### config.mk
export PLATFORM = ihp-sg13g2
export DESIGN_NAME = stream_mux_rr
export DESIGN_NICKNAME = d
export VERILOG_FILES = /design/src/rtl/stream_mux_pkg.sv /design/src/rtl/rr_arbiter.sv /design/src/rtl/stream_mux_rr.sv
export SDC_FILE = /design/constraint.sdc
export NUM_CORES = 1
export LEC_CHECK = 0
export BUFFER_PORTS_ARGS = -buffer_cell sg13g2_buf_2
export CAP_MARGIN = 15
export CORE_MARGIN = 22
export CORE_UTILIZATION = 25
export CTS_CLUSTER_DIAMETER = 50
export CTS_CLUSTER_SIZE = 5
export DETAILED_ROUTE_END_ITERATION = 6
export GPL_ROUTABILITY_DRIVEN = 0
export SYNTH_ARGS = -nofsm -noshare
export SYNTH_HDL_FRONTEND = slang
export SYNTH_SLANG_ARGS = --single-unit
### constraint.sdc
create_clock -name clk -period 2.5 [get_ports clk]
set_input_delay 0.125 -clock clk [delete_from_list [all_inputs] [get_ports clk]]
set_output_delay 0.125 -clock clk [all_outputs]
set_load 0.05 [all_outputs]
### src/rtl/stream_mux_pkg.sv
// ============================================================================
// Module   : stream_mux_pkg
// Brief    : Shared constants for the round-robin stream multiplexer.
// Revision : 1.0
// ============================================================================
`default_nettype none

package stream_mux_pkg;
    localparam logic MODE_FIXED = 1'b0;
    localparam logic MODE_RR    = 1'b1;
endpackage

`default_nettype wire

### src/rtl/rr_arbiter.sv
// ============================================================================
// Module   : rr_arbiter
// Brief    : Combinational round-robin arbiter; searches ptr+1 .. ptr (wrapped).
// Revision : 1.0
// ============================================================================
`default_nettype none

module rr_arbiter #(
    parameter  int NUM_CH = 4,
    localparam int SELW   = $clog2(NUM_CH)
) (
    input  logic [NUM_CH-1:0] req,
    input  logic [SELW-1:0]   ptr,
    output logic [NUM_CH-1:0] grant,
    output logic [SELW-1:0]   grant_idx,
    output logic              grant_any
);

    logic [SELW-1:0] w_cand [NUM_CH];

    // Candidate k is the channel (k+1) places after ptr; k=0 has highest priority.
    for (genvar k = 0; k < NUM_CH; k++) begin : g_cand
        assign w_cand[k] = SELW'((int'(ptr) + k + 1) % NUM_CH);
    end

    always_comb begin
        grant_idx = '0;
        grant_any = 1'b0;
        for (int k = NUM_CH - 1; k >= 0; k--) begin
            if (req[w_cand[k]]) begin
                grant_idx = w_cand[k];
                grant_any = 1'b1;
            end
        end
    end

    for (genvar i = 0; i < NUM_CH; i++) begin : g_onehot
        assign grant[i] = grant_any && (grant_idx == SELW'(i));
    end

endmodule

`default_nettype wire

### src/rtl/stream_mux_rr.sv
// ============================================================================
// Module   : stream_mux_rr
// Brief    : Registered N:1 valid/ready stream mux, fixed-select or round-robin.
// Revision : 1.0
// ============================================================================
`default_nettype none

module stream_mux_rr
    import stream_mux_pkg::*;
#(
    parameter  int WIDTH  = 8,
    parameter  int NUM_CH = 4,
    localparam int SELW   = $clog2(NUM_CH)
) (
    input  logic                    clk,
    input  logic                    rst_n,
    input  logic                    mode,
    input  logic [SELW-1:0]         sel,
    input  logic [NUM_CH*WIDTH-1:0] in_data,
    input  logic [NUM_CH-1:0]       in_valid,
    output logic [NUM_CH-1:0]       in_ready,
    output logic [WIDTH-1:0]        out_data,
    output logic [SELW-1:0]         out_ch,
    output logic                    out_valid,
    input  logic                    out_ready
);

    logic [SELW-1:0]   r_ptr;
    logic [NUM_CH-1:0] w_arb_grant;
    logic [SELW-1:0]   w_arb_idx;
    logic              w_arb_any;
    logic [NUM_CH-1:0] w_fix_grant;
    logic [NUM_CH-1:0] w_grant;
    logic [SELW-1:0]   w_grant_idx;
    logic              w_grant_any;
    logic              w_can_load;
    logic [WIDTH-1:0]  w_mux_data;

    rr_arbiter #(
        .NUM_CH    (NUM_CH)
    ) u_arb (
        .req       (in_valid),
        .ptr       (r_ptr),
        .grant     (w_arb_grant),
        .grant_idx (w_arb_idx),
        .grant_any (w_arb_any)
    );

    // An out-of-range sel matches no channel, so it never grants.
    for (genvar i = 0; i < NUM_CH; i++) begin : g_fix
        assign w_fix_grant[i] = (sel == SELW'(i)) && in_valid[i];
    end

    assign w_grant     = (mode == MODE_RR) ? w_arb_grant : w_fix_grant;
    assign w_grant_idx = (mode == MODE_RR) ? w_arb_idx   : sel;
    assign w_grant_any = (mode == MODE_RR) ? w_arb_any   : |w_fix_grant;
    assign w_can_load  = !out_valid || out_ready;
    assign in_ready    = (rst_n && w_can_load) ? w_grant : '0;

    always_comb begin
        w_mux_data = '0;
        for (int i = 0; i < NUM_CH; i++) begin
            if (w_grant[i]) begin
                w_mux_data = w_mux_data | in_data[i*WIDTH +: WIDTH];
            end
        end
    end

    // ptr starts at the last channel so channel 0 wins the first RR search.
    always_ff @(posedge clk or negedge rst_n) begin
        if (!rst_n) begin
            out_valid <= 1'b0;
            out_data  <= '0;
            out_ch    <= '0;
            r_ptr     <= SELW'(NUM_CH - 1);
        end else if (w_can_load) begin
            if (w_grant_any) begin
                out_valid <= 1'b1;
                out_data  <= w_mux_data;
                out_ch    <= w_grant_idx;
                if (mode == MODE_RR) begin
                    r_ptr <= w_grant_idx;
                end
            end else begin
                out_valid <= 1'b0;
            end
        end
    end

endmodule

`default_nettype wire

==> metrics.yaml <==
status: "finished, final reports clean"
placed_area_um2: 2050
power.density_nw_per_um2: 336
post_synthesis_instance_area_um2: 1570
final.min_clock_period_ns: 1.41
taps: 0
worst-endpoint-arrival_ns: 1.29
cts_hold_repair.buffers: 0
drt.antenna.violating_nets: 0
timing.setup.critical_path_class: "flop to primary output"
crit_path_end_kind: "primary output"
seqCellArea_um2: 637
cts_setup_buffers: 0
clock_skew_ns: 0.00221
first_pass_iters: 4
worstSetupStartpointType: "flop"
clockRootBuffer: "sg13g2_buf_4"
required_ns: 2.38
design.die.area_um2: 15200
tritoncts: "built"
total_area_of_multi_input_combinational_cells_um2: 798
ctsHtreeMaxLevel: 1
synthDistinctLibCells: 21
routed_wl_mm: 4.63
syn_inst: 105
clk_transition_reported_paths_ns: 0.05
std_cell_rows: 20
fin_crit_sh_pct: 56.5
antenna_found_initial: 0
layout_overhead_on_the_synthesized_area_pct: 33.6
pins_over_their_fanout_limit: 0
worst_slew_pin_slew_ns: 0.236
max-vdd-ir-drop_v: 0.00190
design.portCount: 57
route.detailed.vias_per_inst: 5.83
report.final.slew_viol_count: 0
clk_path_buf_depth: 2
total_grt_overflow: 0
post_route_cells_drive_above_1_share_pct: 36.7
numPortBuffers: 56
floorplan.die.width_um: 123
num-fill-cells: 412
proportion_of_synthesized_chip_area_in_sequential_cells_pct: 40.6
max_slew_margin_pct: 90.6
ys.warnings.count: 1
clock_sinks: 13
layout.nets: 209
dpl.hpwl_mm: 3.96
fmaxAchievable_mhz: 709
vias: 968
fin_area_um2: 2100
finalHoldViolations: 0
ys_ff_latch: 13
clkLatencyLatePin_ns: 0.17
wire_per_inst_um: 27.9
final_core_util_pct: 35.2
grt_first_pass_wirelength_mm: 7.24
tns_ns: 0
worstHoldPathType: "input port to flop"
die_h_um: 123
cts_inserted_buffers: 3
synthesis.nets: 147
coreArea_um2: 5950
leakage_nw: 249
global_route.usage.total_pct: 4.28
largest_net_degree_at_the_start_of_global_routing: 9
start_util_pct: 26.4
first_iter_violations: 43
remaining_design_rule_violation_count: 0
syn_area_cell_um2: 14.9
max_cap_viol_count: 0
post_cts_resized: 0
setup_repair_after_global_routing_missed_its_margin: "false"
first_global_vias: 1097
n_antenna_cell: 0
crit_path_max_fanout: 4
setup_viol: 0
metrics by stage:
step | total power, mW | instances | hold slack, ns | setup slack [ns]
2_1_floorplan | 0.538 | 105 | 0.222 | 1.28
3_3_place_gp | 0.624 | 162 | 0.286 | 1.13
3_5_place_dp | 0.624 | 162 | 0.290 | 1.09
4_1_cts | 0.712 | 166 | 0.147 | 1.07
5_1_grt | 0.742 | 166 | 0.153 | 0.930
6_report | 0.704 | 166 | 0.155 | 1.09
placed cells by master, fill, tap and decap left out, drive strengths merged, types with 3 or more instances in the layout:
master	instances
a22oi	16
nand2b	3
nor2b	9
mux2	3
dfrbpq	13
a21oi	4
buf	66
a221oi	9
nand2	8
o21ai	9
nor2	4
nand3	3
inv	11
layout make-up:
type	count	share of cell area (%)
inverter	10	2.60
clock buffer	3	2.08
sequential	13	30.4
multi-input combinational	76	38.1
timing repair buffer	63	26.6
clock inverter	1	0.260
synth_stat cells:
cell | number | share of area (%)
sg13g2_inv_1 | 10 | 3.5
sg13g2_nor3_2 | 1 | 1.0
sg13g2_nor2_1 | 4 | 1.9
sg13g2_or2_1 | 2 | 1.2
sg13g2_or3_1 | 2 | 1.6
sg13g2_a221oi_1 | 9 | 8.3
sg13g2_nand3b_1 | 1 | 0.81
sg13g2_a21oi_1 | 4 | 2.3
sg13g2_buf_2 | 3 | 1.7
sg13g2_dfrbpq_1 | 13 | 41
sg13g2_nand2_1 | 8 | 3.7
sg13g2_buf_4 | 2 | 1.9
sg13g2_a21o_1 | 1 | 0.81
sg13g2_nor2b_1 | 9 | 5.2
sg13g2_nand2b_1 | 3 | 1.7
sg13g2_a22oi_1 | 16 | 11
sg13g2_o21ai_1 | 9 | 5.2
sg13g2_buf_8 | 1 | 1.5
sg13g2_nand3_1 | 3 | 1.7
sg13g2_and3_2 | 1 | 0.81
sg13g2_mux2_1 | 3 | 3.5
cell families (layout without fill, tap and decap cells):
logic type             Yosys count  after routing  synth area share (%)
buffers and inverters           16             77                  8.56
and+or+nand+nor                 34             34                  19.7
AOI/OAI and AO/OA               39             39                  27.7
muxes                            3              3                  3.47
DFF                             13             13                  40.6
path summary, 6_finish.rpt:
check,startpoint,to,slack [ns],depth (start not counted)
hold / removal,in_data[29],out_data[5]$_DFFE_PN0P_,0.15,3
min in group asynchronous,rst_n,out_data[2]$_DFFE_PN0P_,0.20,1
setup / recovery,r_ptr[0]$_DFFE_PN1P_,in_ready[2],1.09,6
max in group asynchronous,rst_n,out_data[1]$_DFFE_PN0P_,2.04,2
setup reg to reg,r_ptr[0]$_DFFE_PN1P_,out_data[3]$_DFFE_PN0P_,1.16,7
hold reg to reg,out_ch[1]$_DFFE_PN0P_,out_ch[1]$_DFFE_PN0P_,0.30,2
power by group:
group / internal (mW) / total, mW / switching (mW)
combinational: 0.0903 / 0.255 / 0.165
sequential: 0.343 / 0.362 / 0.0190
clock: 0.0454 / 0.0867 / 0.0411
total: 0.479 / 0.704 / 0.225
critical path, stage by stage, from the launching register on:
cell,delay [ns]
sg13g2_dfrbpq_1,0.21
sg13g2_nand2_1,0.08
sg13g2_and3_2,0.12
sg13g2_or3_1,0.17
sg13g2_o21ai_1,0.22
sg13g2_nor2b_1,0.16
sg13g2_buf_2,0.16
sequential cells by signal (all words and copies together) (netlist names):
register   count
r_ptr          2
out_ch         2
out_valid      1
out_data       8
metal layers:
layer	up-vias	wire (µm)	track usage [%]	share of wire (%)
Metal5	-	0	0	0
Metal4	0	31	0	0.67
Metal3	11	2320	7.90	50
Metal2	438	2280	9.37	49
Metal1	519	-	-	-
Note: power is estimated with default switching activity, not from simulation.
